===== src/rtl/coeffr_serial_loader_pkg.sv =====
// Shared constants and state encoding for the right-channel coefficient loader.
package coeffr_serial_loader_pkg;

  localparam int N_COEFF_DEF = 512;
  localparam int WORD_W_DEF  = 16;
  localparam int ROW_W_DEF   = 9;

  typedef enum logic [2:0] {
    IDLE,
    CLEAR,
    WAIT_FRAME,
    SHIFT,
    STAGE,
    WRITE,
    DONE
  } state_t;

endpackage


===== src/rtl/coeffr_serial_loader_serial_shift16.sv =====
// MSB-first serial deserialiser with bit counter, word-complete flag and
// mid-word Frame detection; reusable for any framed serial word stream.
module serial_shift16
  import coeffr_serial_loader_pkg::*;
#(
  parameter int WORD_W = WORD_W_DEF
) (
  input  logic              clk,
  input  logic              rst,
  input  logic              arm,
  input  logic              run,
  input  logic              bit_en,
  input  logic              frame,
  input  logic              din,
  output logic [WORD_W-1:0] word,
  output logic              word_complete,
  output logic              frame_restart
);

  localparam int CNT_W = $clog2(WORD_W + 1);
  localparam logic [CNT_W-1:0] LAST_BIT = CNT_W'(WORD_W - 1);

  logic [CNT_W-1:0] bitcnt;

  // A Frame mid-word restarts the word with this bit as its new MSB.
  assign frame_restart = run & bit_en & frame & (bitcnt != '0);
  assign word_complete = run & bit_en & ~frame_restart & (bitcnt == LAST_BIT);

  always_ff @(posedge clk) begin
    if (rst) begin
      word   <= '0;
      bitcnt <= '0;
    end else if (arm && bit_en && frame) begin
      word   <= {{(WORD_W-1){1'b0}}, din};
      bitcnt <= CNT_W'(1);
    end else if (run && bit_en) begin
      word <= {word[WORD_W-2:0], din};
      if (frame_restart)
        bitcnt <= CNT_W'(1);
      else if (word_complete)
        bitcnt <= '0;
      else
        bitcnt <= bitcnt + 1'b1;
    end
  end

endmodule


===== src/rtl/coeffr_serial_loader.sv =====
// Right-channel coefficient loader: clears the coefficient memory, then writes
// N_COEFF deserialised words to consecutive rows and flags completion.
//
//   state      | meaning
//   IDLE       | waiting for Start
//   CLEAR      | clear pulse high, row and frame_err zeroed
//   WAIT_FRAME | discard bits until Frame marks a word MSB
//   SHIFT      | collecting bits of the current word
//   STAGE      | present the finished word on coeff_word
//   WRITE      | word and row settled; write strobe issued on exit
//   DONE       | all rows written, load_done high
module coeffr_serial_loader
  import coeffr_serial_loader_pkg::*;
#(
  parameter int N_COEFF = N_COEFF_DEF,
  parameter int WORD_W  = WORD_W_DEF,
  parameter int ROW_W   = ROW_W_DEF
) (
  input  logic              Sclk,
  input  logic              Reset,
  input  logic              Start,
  input  logic              bit_en,
  input  logic              Frame,
  input  logic              InputR,
  output logic              clear,
  output logic              coeff_status,
  output logic [ROW_W-1:0]  row,
  output logic [WORD_W-1:0] coeff_word,
  output logic              load_done,
  output logic              frame_err
);

  localparam logic [ROW_W-1:0] LAST_ROW = ROW_W'(N_COEFF - 1);

  state_t            state;
  logic [WORD_W-1:0] shift_word;
  logic              word_complete;
  logic              frame_restart;
  logic              arm;
  logic              run;

  assign arm = (state == WAIT_FRAME);
  assign run = (state == SHIFT);

  serial_shift16 #(
    .WORD_W(WORD_W)
  ) u_shift (
    .clk          (Sclk),
    .rst          (Reset),
    .arm          (arm),
    .run          (run),
    .bit_en       (bit_en),
    .frame        (Frame),
    .din          (InputR),
    .word         (shift_word),
    .word_complete(word_complete),
    .frame_restart(frame_restart)
  );

  always_ff @(posedge Sclk) begin
    if (Reset) begin
      state        <= IDLE;
      clear        <= 1'b0;
      coeff_status <= 1'b0;
      row          <= '0;
      coeff_word   <= '0;
      load_done    <= 1'b0;
      frame_err    <= 1'b0;
    end else begin
      clear        <= 1'b0;
      coeff_status <= 1'b0;
      // Row advances the cycle after the strobe so it is stable while the memory writes.
      if (coeff_status && (row != LAST_ROW))
        row <= row + 1'b1;
      if (frame_restart)
        frame_err <= 1'b1;

      case (state)
        IDLE, DONE: begin
          if (Start) begin
            state     <= CLEAR;
            clear     <= 1'b1;
            row       <= '0;
            frame_err <= 1'b0;
            load_done <= 1'b0;
          end
        end
        CLEAR: begin
          row       <= '0;
          frame_err <= 1'b0;
          state     <= WAIT_FRAME;
        end
        WAIT_FRAME: begin
          if (bit_en && Frame)
            state <= SHIFT;
        end
        SHIFT: begin
          if (word_complete)
            state <= STAGE;
        end
        STAGE: begin
          coeff_word <= shift_word;
          state      <= WRITE;
        end
        WRITE: begin
          coeff_status <= 1'b1;
          if (row == LAST_ROW) begin
            state     <= DONE;
            load_done <= 1'b1;
          end else begin
            state <= WAIT_FRAME;
          end
        end
        default: state <= IDLE;
      endcase
    end
  end

endmodule


===== config.mk =====
export PLATFORM = asap7
export DESIGN_NAME = coeffr_serial_loader
export DESIGN_NICKNAME = d
export VERILOG_FILES = /design/src/rtl/coeffr_serial_loader_pkg.sv /design/src/rtl/coeffr_serial_loader_serial_shift16.sv /design/src/rtl/coeffr_serial_loader.sv
export SDC_FILE = /design/constraint.sdc
export NUM_CORES = 1
export LEC_CHECK = 0
export BUFFER_PORTS_ARGS = -buffer_cell BUFx2_ASAP7_75t_R
export CORE_UTILIZATION = 55
export CORNER = WC
export DETAILED_ROUTE_END_ITERATION = 8
export PLACE_DENSITY = 0.83
export SLEW_MARGIN = 20
export SYNTH_ARGS = -nofsm -noshare
export SYNTH_HDL_FRONTEND = slang
export SYNTH_SLANG_ARGS = --single-unit
export TNS_END_PERCENT = 30

===== constraint.sdc =====
# times in ps, capacitances in fF
create_clock -name Sclk -period 960 [get_ports Sclk]
set_clock_uncertainty 15 [all_clocks]
set_input_delay 144 -clock Sclk [delete_from_list [all_inputs] [get_ports Sclk]]
set_output_delay 144 -clock Sclk [all_outputs]
set_load 1 [all_outputs]

* Word level (Yosys, flattened, before mapping)
Index checks and enable logic that the tools add are counted.
** Storage, ports and cells
- Bits in registers :: 53
- Latch bits :: 0
- RAM bits :: 0
- Memory bits (read-only) :: 0
- Output and inout port bits :: 29
- Memories kept :: 0
** Operators by class
- $add $sub $neg :: 2
- $mul :: 0
- Divide/modulo/power cells :: 0
- $lt $le $gt $ge :: 0
- Equal/unequal tests :: 13
- Shift-type cells :: 0
- Mux-type cells :: 22
- Bitwise operators :: 7
- Reduce and logical (&&, ||, !) cells :: 14
** Operator list (count)
- $mux 9 :: 2
- $pmux 3 s6 :: 1
- $pmux 9 s2 :: 1
- $mux 3 :: 4
- $mux 1 :: 10
- $mux 5 :: 2
- $add 9x1->9 const B :: 1
- $eq 3x3->1 const B :: 3
- $eq 9x9->1 const B :: 1
- $ne 9x9->1 const B :: 1
- $ne 2x2->1 const B :: 4
- $eq 3x2->1 const B :: 2
- $reduce_and 3->1 :: 2
- $reduce_or 2->1 :: 3
- $add 5x1->5 const B :: 1
- $and 1x1->1 :: 5
- $eq 5x4->1 const B :: 1
- $logic_and 1x1->1 :: 5
- $reduce_bool 5->1 :: 1
- $pmux 1 s2 :: 2
- $reduce_bool 2->1 :: 2
- $eq 3x1->1 const B :: 1
- $logic_not 3->1 :: 1
- $not 1->1 :: 2

* Logic depth before layout (Yosys ltp)
Gate-level depths: netlist of the first run.
- Depth after elaboration :: 11
- Gate-level depth with buffers :: 8

* Modules after synthesis
Synthesis of the first run repeated with hierarchy kept, for this count alone.
** Unflattened totals
- Cell total of the unflattened synthesis :: 314
- Area, all modules :: 39.133 µm²
** By module, submodules not included
- coeffr_serial_loader :: times used 1, cells an instance 195, area each 23.751 µm²
- serial_shift16 :: times used 1, cells an instance 119, area each 15.382 µm²

* Worst setup path before layout of the first run
Ideal clock, no wire load.
- Path type :: input to register
- From :: in Frame
- To :: reg u_shift.word[10]
- Arrival :: 387.8 ps
- Required time :: 937.1 ps
- Setup slack :: 549.2 ps
- Stages on the path :: 6
- Path buffers :: 2
- Path through :: NAND2x1 > OR4x2 > AND2x4 > BUFx12f > OA211x2 > BUFx6f
** Between the ends
- Longest elaborated chain between the ends :: 2
** Ends and longest elaborated chain
- start, declared :: line coeffr_serial_loader.sv:23 : input logic Frame,
- $logic_and 1x1->1 :: line coeffr_serial_loader_serial_shift16.sv:33 : end else if (arm && bit_en && frame) begin
- $reduce_or 2->1 (no source line)
- end signal, assigned :: line coeffr_serial_loader_serial_shift16.sv:34 : word <= {{(WORD_W-1){1'b0}}, din};
- end signal, assigned :: line coeffr_serial_loader_serial_shift16.sv:37 : word <= {word[WORD_W-2:0], din};
- end, declared :: line coeffr_serial_loader_serial_shift16.sv:15 : output logic [WORD_W-1:0] word,
Every way passes these cells.
A chain may end at the register's enable or synchronous reset.

* Worst setup path in the final report of the first run
- From :: reg state[1]
- To :: reg coeff_word[10]
** Between the ends
- Longest elaborated chain between the ends :: 1
** Ends and longest elaborated chain
- start, declared :: line coeffr_serial_loader.sv:35 : state_t state;
- start signal, assigned :: line coeffr_serial_loader.sv:62 : state <= IDLE;
- start signal, assigned :: line coeffr_serial_loader.sv:81 : state <= CLEAR;
- start signal, assigned :: line coeffr_serial_loader.sv:91 : state <= WAIT_FRAME;
- $eq 3x3->1 :: line coeffr_serial_loader.sv:78 : case (state)
- end signal, assigned :: line coeffr_serial_loader.sv:102 : coeff_word <= shift_word;
- end, declared :: line coeffr_serial_loader.sv:28 : output logic [WORD_W-1:0] coeff_word,
Every way passes these cells.

==> results.cfg, run 1 <==
[cells_and_area]
regArea_um2 = 15.5
multi_input_area_um2 = 15.7
antenna_cells = 0
area_growth_syn_to_layout_pct = 0.871
final_core_util = 0.577
nNetsFinal = 309
final_common_cell = INVx1
mostFrequentLayoutCells = INVx1 (54), DFFHQNx1 (53), NAND2x1 (42)
drive_gt1_frac = 0.347
nFillCells = 367

[clock_tree]
cts_buffers = 5
root_buffer = BUFx2
cts_tree = done
cts_hold_buf = 0
clk_pin_slew_worst_paths_ps = 70
cts.htree.levels = 2
clkLatencyLatePin_ps = 87
post_cts_resized = 0
cts_buffer_depth = 2
clkSinkCount = 53
post-cts-setup-buffer-count = 0

[setup_path]
cpMaxStageDelayCell = DFFHQNx1
start_kind = flop
worst-path-buf-inv = 2
crit_fanout = 27
critPathMaxStageDelay_ps = 155
crit_chain = INVx1, OR3x1, BUFx2, NAND2x1, OA211x2
crit_type = reg -> reg
crit_family = flip-flops
crit_required_ps = 1010
critPathCaptureType = flop
arrival_ps = 527

[grt]
grt_pass1_vias = 2124
grt_max_degree = 28
overflow = 0
track_usage = 0.0612
grt_pass1_wl_um = 890

[die]
die_w_um = 10.4
num_io_pins = 35
initial_utilization = 0.572
die_area_um2 = 107
num_rows = 30
die_y_um = 10.4
core-area_um2 = 67.4

[routing]
drt-pass1-iter-count = 4
routedWlPerCell_um = 1.44
via_per_inst = 6.29
m3WireLength_um = 234
drc = 0
wl_m4_um = 33
dr_total_vias = 2284
wl_m2_um = 233
wirelength_um = 523
drt_iter0_markers = 62
ant_nets = 0

[placed_design]
port_buffers = 34
dp_slack_ps = 495
gp_congestion = 0.520
place_hpwl_um = 382

[power]
irDropWorstVdd_uv = 862
p_leak_nw = 503
p_per_area_nw_per_um2 = 3070
power.total_w = 0.000119

[min_path]
holdCritPathClass = in -> reg

[sta]
hold_ws_ps = 50.5
hold_violations = 0
setup_viol = 0
max-slew-margin-rel = 0.378
tightestPinTransition_ps = 199
setup_tns_ps = 0
drv_slew = 0
period_minus_slack_ps = 477
rsz0062_at_grt = no
finalCritPeriodShare = 0.496
fmax_ghz = 2.10
fin_ws_ps = 483

[logic_synthesis]
synthCells = 312
yosysSeqAreaShare = 0.401
syn-num-nets = 318
ys_ff_latch = 53
syn-mean-instance-area_um2 = 0.123
syn_area_um2 = 38.5
synth_cell_types = 30
yosys_warnings = 1

[status]
status = complete, no violations

[flow_run]
maxCapViolations = 0
[worst paths after layout]
kind / startpoint / endpoint / slack (ps) / cells after the start
max reg2reg: state[1] / coeff_word[10] / 483 / 5
max: state[1] / coeff_word[10] / 483 / 5
min reg2reg: u_shift.bitcnt[4] / u_shift.bitcnt[4] / 81 / 2
min: Reset / u_shift.bitcnt[0] / 51 / 2
[per-stage QoR]
stage / cells / cell area (um^2)
detailed placement: 356 / 37.9
finish: 363 / 38.9
floorplan: 312 / 38.5
CTS: 363 / 38.9
global route: 363 / 38.9
global placement: 356 / 37.9
[cell usage after synthesis]
library cell / number / share of area
AND2x2: 7 / 0.016
AND2x4: 1 / 0.0038
AND3x1: 8 / 0.018
AND4x1: 2 / 0.0053
AND4x2: 1 / 0.0030
AND5x1: 3 / 0.0091
AO21x1: 6 / 0.014
AO221x1: 1 / 0.0038
AOI211x1: 1 / 0.0045
AOI21x1: 4 / 0.012
BUFx12f: 1 / 0.0068
BUFx2: 30 / 0.057
BUFx3: 8 / 0.018
BUFx4f: 3 / 0.0091
BUFx6f: 10 / 0.038
DFFHQNx1: 53 / 0.40
INVx1: 54 / 0.061
NAND2x1: 42 / 0.095
NAND3x1: 1 / 0.0042
NOR2x1: 6 / 0.014
NOR3x1: 2 / 0.0083
OA211x2: 39 / 0.12
OA21x2: 6 / 0.016
OAI21x1: 3 / 0.0091
OR2x2: 3 / 0.0068
OR3x1: 6 / 0.014
OR4x1: 3 / 0.0079
OR4x2: 3 / 0.0091
OR5x1: 3 / 0.0091
XNOR2x2: 2 / 0.0083
[cell type report]
type / instances / area share
Clock buffer: 7 / 0.0236
Inverter: 54 / 0.0608
Multi-Input combinational cell: 153 / 0.405
Sequential cell: 53 / 0.398
Tap cell: 60 / 0.0450
Timing Repair Buffer: 36 / 0.0675
[flip-flops by register name, indices dropped and copies added (netlist names)]
register and flops:
coeff_status 1, state 3, clear 1, row 9
frame_err 1, coeff_word 16, u_shift.bitcnt 5, u_shift.word 16
load_done 1
[layer usage]
| metal | up-vias | GRT usage | part of all wire |
|---|---|---|---|
| M5 | 0 | 0.0240 | 0.042 |
| M4 | 23 | 0.0179 | 0.063 |
| M1 | 965 | - | - |
| M6 | 0 | 0 | 0 |
| M7 | - | 0 | 0 |
| M2 | 1188 | 0.147 | 0.45 |
| M3 | 108 | 0.111 | 0.45 |
[report_power, final]
| group | switching, W | internal, W | total, W |
|---|---|---|---|
| Combinational | 0.0000122 | 0.0000131 | 0.0000256 |
| Clock | 0.0000154 | 0.0000139 | 0.0000292 |
| Sequential | 0.00000470 | 0.0000596 | 0.0000645 |
| Total | 0.0000322 | 0.0000866 | 0.000119 |
[cell families (layout without fill, tap and decap cells)]
logic type	count (synthesis)	after routing	share of synthesized area
simple gates	91	91	0.223
flops	53	53	0.401
compound gates	60	60	0.177
buf+inv	106	97	0.190
xor+xnor	2	2	0.00833
No activity file was read; power rests on OpenSTA's default activity.
==> run 2: changes to the inputs <==
--- a/config.mk
+++ b/config.mk
@@ -5,11 +5,12 @@
 export SDC_FILE = /design/constraint.sdc
 export NUM_CORES = 1
 export LEC_CHECK = 0
+export ABC_AREA = 1
 export BUFFER_PORTS_ARGS = -buffer_cell BUFx2_ASAP7_75t_R
-export CORE_UTILIZATION = 55
+export CORE_UTILIZATION = 53
 export CORNER = WC
 export DETAILED_ROUTE_END_ITERATION = 8
-export PLACE_DENSITY = 0.83
+export PLACE_DENSITY = 0.84
 export SLEW_MARGIN = 20
 export SYNTH_ARGS = -nofsm -noshare
 export SYNTH_HDL_FRONTEND = slang
==> constraint.sdc (replaced) <==
# times in ps, capacitances in fF
create_clock -name Sclk -period 390 [get_ports Sclk]
set_clock_uncertainty 15 [all_clocks]
set_input_delay 58.5 -clock Sclk [delete_from_list [all_inputs] [get_ports Sclk]]
set_output_delay 58.5 -clock Sclk [all_outputs]
set_load 1 [all_outputs]
==> run 2 against run 1 <==
Synthesized cell count rose by 4.5%. Core utilization rose by 1.3 points. Critical path type unchanged. Worst hold slack got worse by 40 ps. The run now ends with setup timing unresolved. Non-clock buffer count rose by 28.
==> results.cfg, run 2 <==
[grt]
grt_pass1_wl_um = 978
grtUsagem4 = 0.0197
gr-usage-m3 = 0.132
use_m2 = 0.140
grt_max_degree = 33
grt_pass1_vias = 2368
busiest_layer = M2
track_usage = 0.0646
overflow = 0

[logic_synthesis]
syn-num-nets = 332
yosysTopAreaCellShare = 0.379
syn_area_um2 = 40.8
yosysSeqAreaShare = 0.379
ys_top_cells_by_area = DFFHQNx1 (38%), NAND2x1 (11%), OA211x2 (8.9%), INVx1 (5.7%), BUFx6f (5.4%)
syn-mean-instance-area_um2 = 0.125
yosysTopAreaCell = DFFHQNx1
synthCells = 326
synth_common_cells = DFFHQNx1 (53), INVx1 (53), NAND2x1 (53)
async_flop_share = 0
synth_ff_type = DFFHQNx1
synth_cell_types = 29
yosys_warnings = 1
ys_ff_latch = 53

[sta]
period_minus_slack_ps = 393
fin_ws_ps = -3.48
tightestPinTransition_ps = 93.9
drv_slew = 0
fmax_ghz = 2.54
finalCritPeriodShare = 1.01
max-slew-margin-rel = 0.707
rsz0062_at_grt = yes
setup_viol = 12
hold_violations = 0

[routing]
via_per_inst = 5.99
routedWlPerCell_um = 1.43
drt_iter0_markers = 67
drc = 0
wirelength_um = 598
ant_nets = 0
drt-pass1-iter-count = 3
dr_total_vias = 2504

[clock_tree]
root_buffer = BUFx2
clk_pin_slew_worst_paths_ps = 81
cts.htree.levels = 2
cts_buffers = 5
cts_tree = done
clkLatencyLatePin_ps = 91
cts_buffer_depth = 2
clkSinkCount = 53

[cells_and_area]
final_core_util = 0.590
final_common_cell = BUFx2
area_growth_syn_to_layout_pct = 8.61
antenna_cells = 0
final_area_um2 = 44.3
largest_registers = coeff_word: 16 flops, u_shift.word: 16 flops, row: 9 flops
nNetsFinal = 359
mostFrequentLayoutCells = BUFx2 (60), DFFHQNx1 (53), INVx1 (52)
drive_gt1_frac = 0.362
nFillCells = 390

[power]
p_switching_w = 0.000151
power_frac_comb = 0.409
p_per_area_nw_per_um2 = 9720
power.total_w = 0.000431
seq_power_share = 0.408
p_leak_nw = 582
switching_share = 0.351
p_int_w = 0.000279
p_clk_frac = 0.183
irDropWorstVdd_uv = 2330

[setup_path]
worst-path-buf-inv = 3
crit_family = flip-flops
crit_top_cell = BUFx3
crit_required_ps = 443
critPathCaptureType = flop
crit_fanout = 6
arrival_ps = 446
crit_chain = BUFx3, NOR2x2, INVx3, NAND2x1, OA21x2, BUFx3, OAI21x1, AOI21x1
start_kind = flop
crit_type = reg -> reg
critPathMaxStageDelay_ps = 127
cpMaxStageDelayCell = DFFHQNx1

[placed_design]
port_buffers = 34
place_area_um2 = 41.7
gp_congestion = 0.527
place_hpwl_um = 432

[die]
initial_utilization = 0.543
die_w_um = 10.8
die_area_um2 = 116
die_y_um = 10.8
num_io_pins = 35
num_rows = 32
core-area_um2 = 75.1

[status]
violations = setup timing
status = finished, violations left

[min_path]
holdCritPathClass = in -> reg

[flow_run]
maxCapViolations = 0
run 2: repair_timing:
item | CTS | global route
endpoints found under the setup margin | 3 | 28
hold buffers | 5 | 1
setup buffers | 3 | 4
pin swaps | 1 | 7
gates cloned | 0 | 0
gates resized for setup | 0 | 11
endpoints found under the hold margin | 3 | 1
run 2: cells by family after synthesis:
| logic type | Yosys count | synth area share |
|---|---|---|
| AOI/OAI and AO/OA | 64 | 0.178 |
| DFF | 53 | 0.379 |
| and+or+nand+nor | 107 | 0.254 |
| buffers and inverters | 102 | 0.189 |
run 2: layout make-up:
type | count | area [um^2] | area share
clock buffer | 7 | 0.919 | 0.0207
multi-input combinational | 171 | 17.8 | 0.402
timing repair buffer | 64 | 5.15 | 0.116
tap | 64 | 1.87 | 0.0421
clock inverter | 1 | 0.321 | 0.00724
sequential | 53 | 15.5 | 0.349
inverter | 58 | 2.78 | 0.0628
run 2: power groups by stage:
stage | clock network, W | registers [W] | logic, W
floorplan | 0 | 0.000183 | 0.000154
global placement | 0 | 0.000181 | 0.000160
detailed placement | 0 | 0.000181 | 0.000161
CTS | 0.0000795 | 0.000175 | 0.000163
global route | 0.0000831 | 0.000177 | 0.000185
finish | 0.0000788 | 0.000176 | 0.000176
run 2: routing by layer:
layer | part of all wire | wire length [um]
M3 | 0.49 | 295
M4 | 0.079 | 47
M7 | 0 | 0
M2 | 0.38 | 230
M5 | 0.040 | 24
M6 | 0 | 0
run 2: worst paths after layout:
check | start | end | slack, ps | cells after the start
setup reg to reg | state[2] | row[7] | -3 | 8
setup / recovery | state[2] | row[7] | -3 | 8
hold / removal | bit_en | u_shift.bitcnt[1] | 10 | 4
hold reg to reg | row[7] | row[7] | 68 | 1
run 2: worst register-to-register path: stages, from the launching register on:
cell      delay (ps)
DFFHQNx1         127
BUFx3             51
NOR2x2            21
INVx3             18
NAND2x1           16
OA21x2            52
BUFx3             37
OAI21x1           17
AOI21x1           19
run 2: per-stage QoR:
stage	TNS, ps	hold slack (ps)	cells	worst slack [ps]
2_1_floorplan	-15.2	47.1	326	-8.55
3_3_place_gp	0	69.5	397	18.5
3_5_place_dp	0	71.0	397	8.35
4_1_cts	0	1.51	413	1.47
5_1_grt	-163	7.03	418	-14.5
6_report	-16.2	10.4	418	-3.48
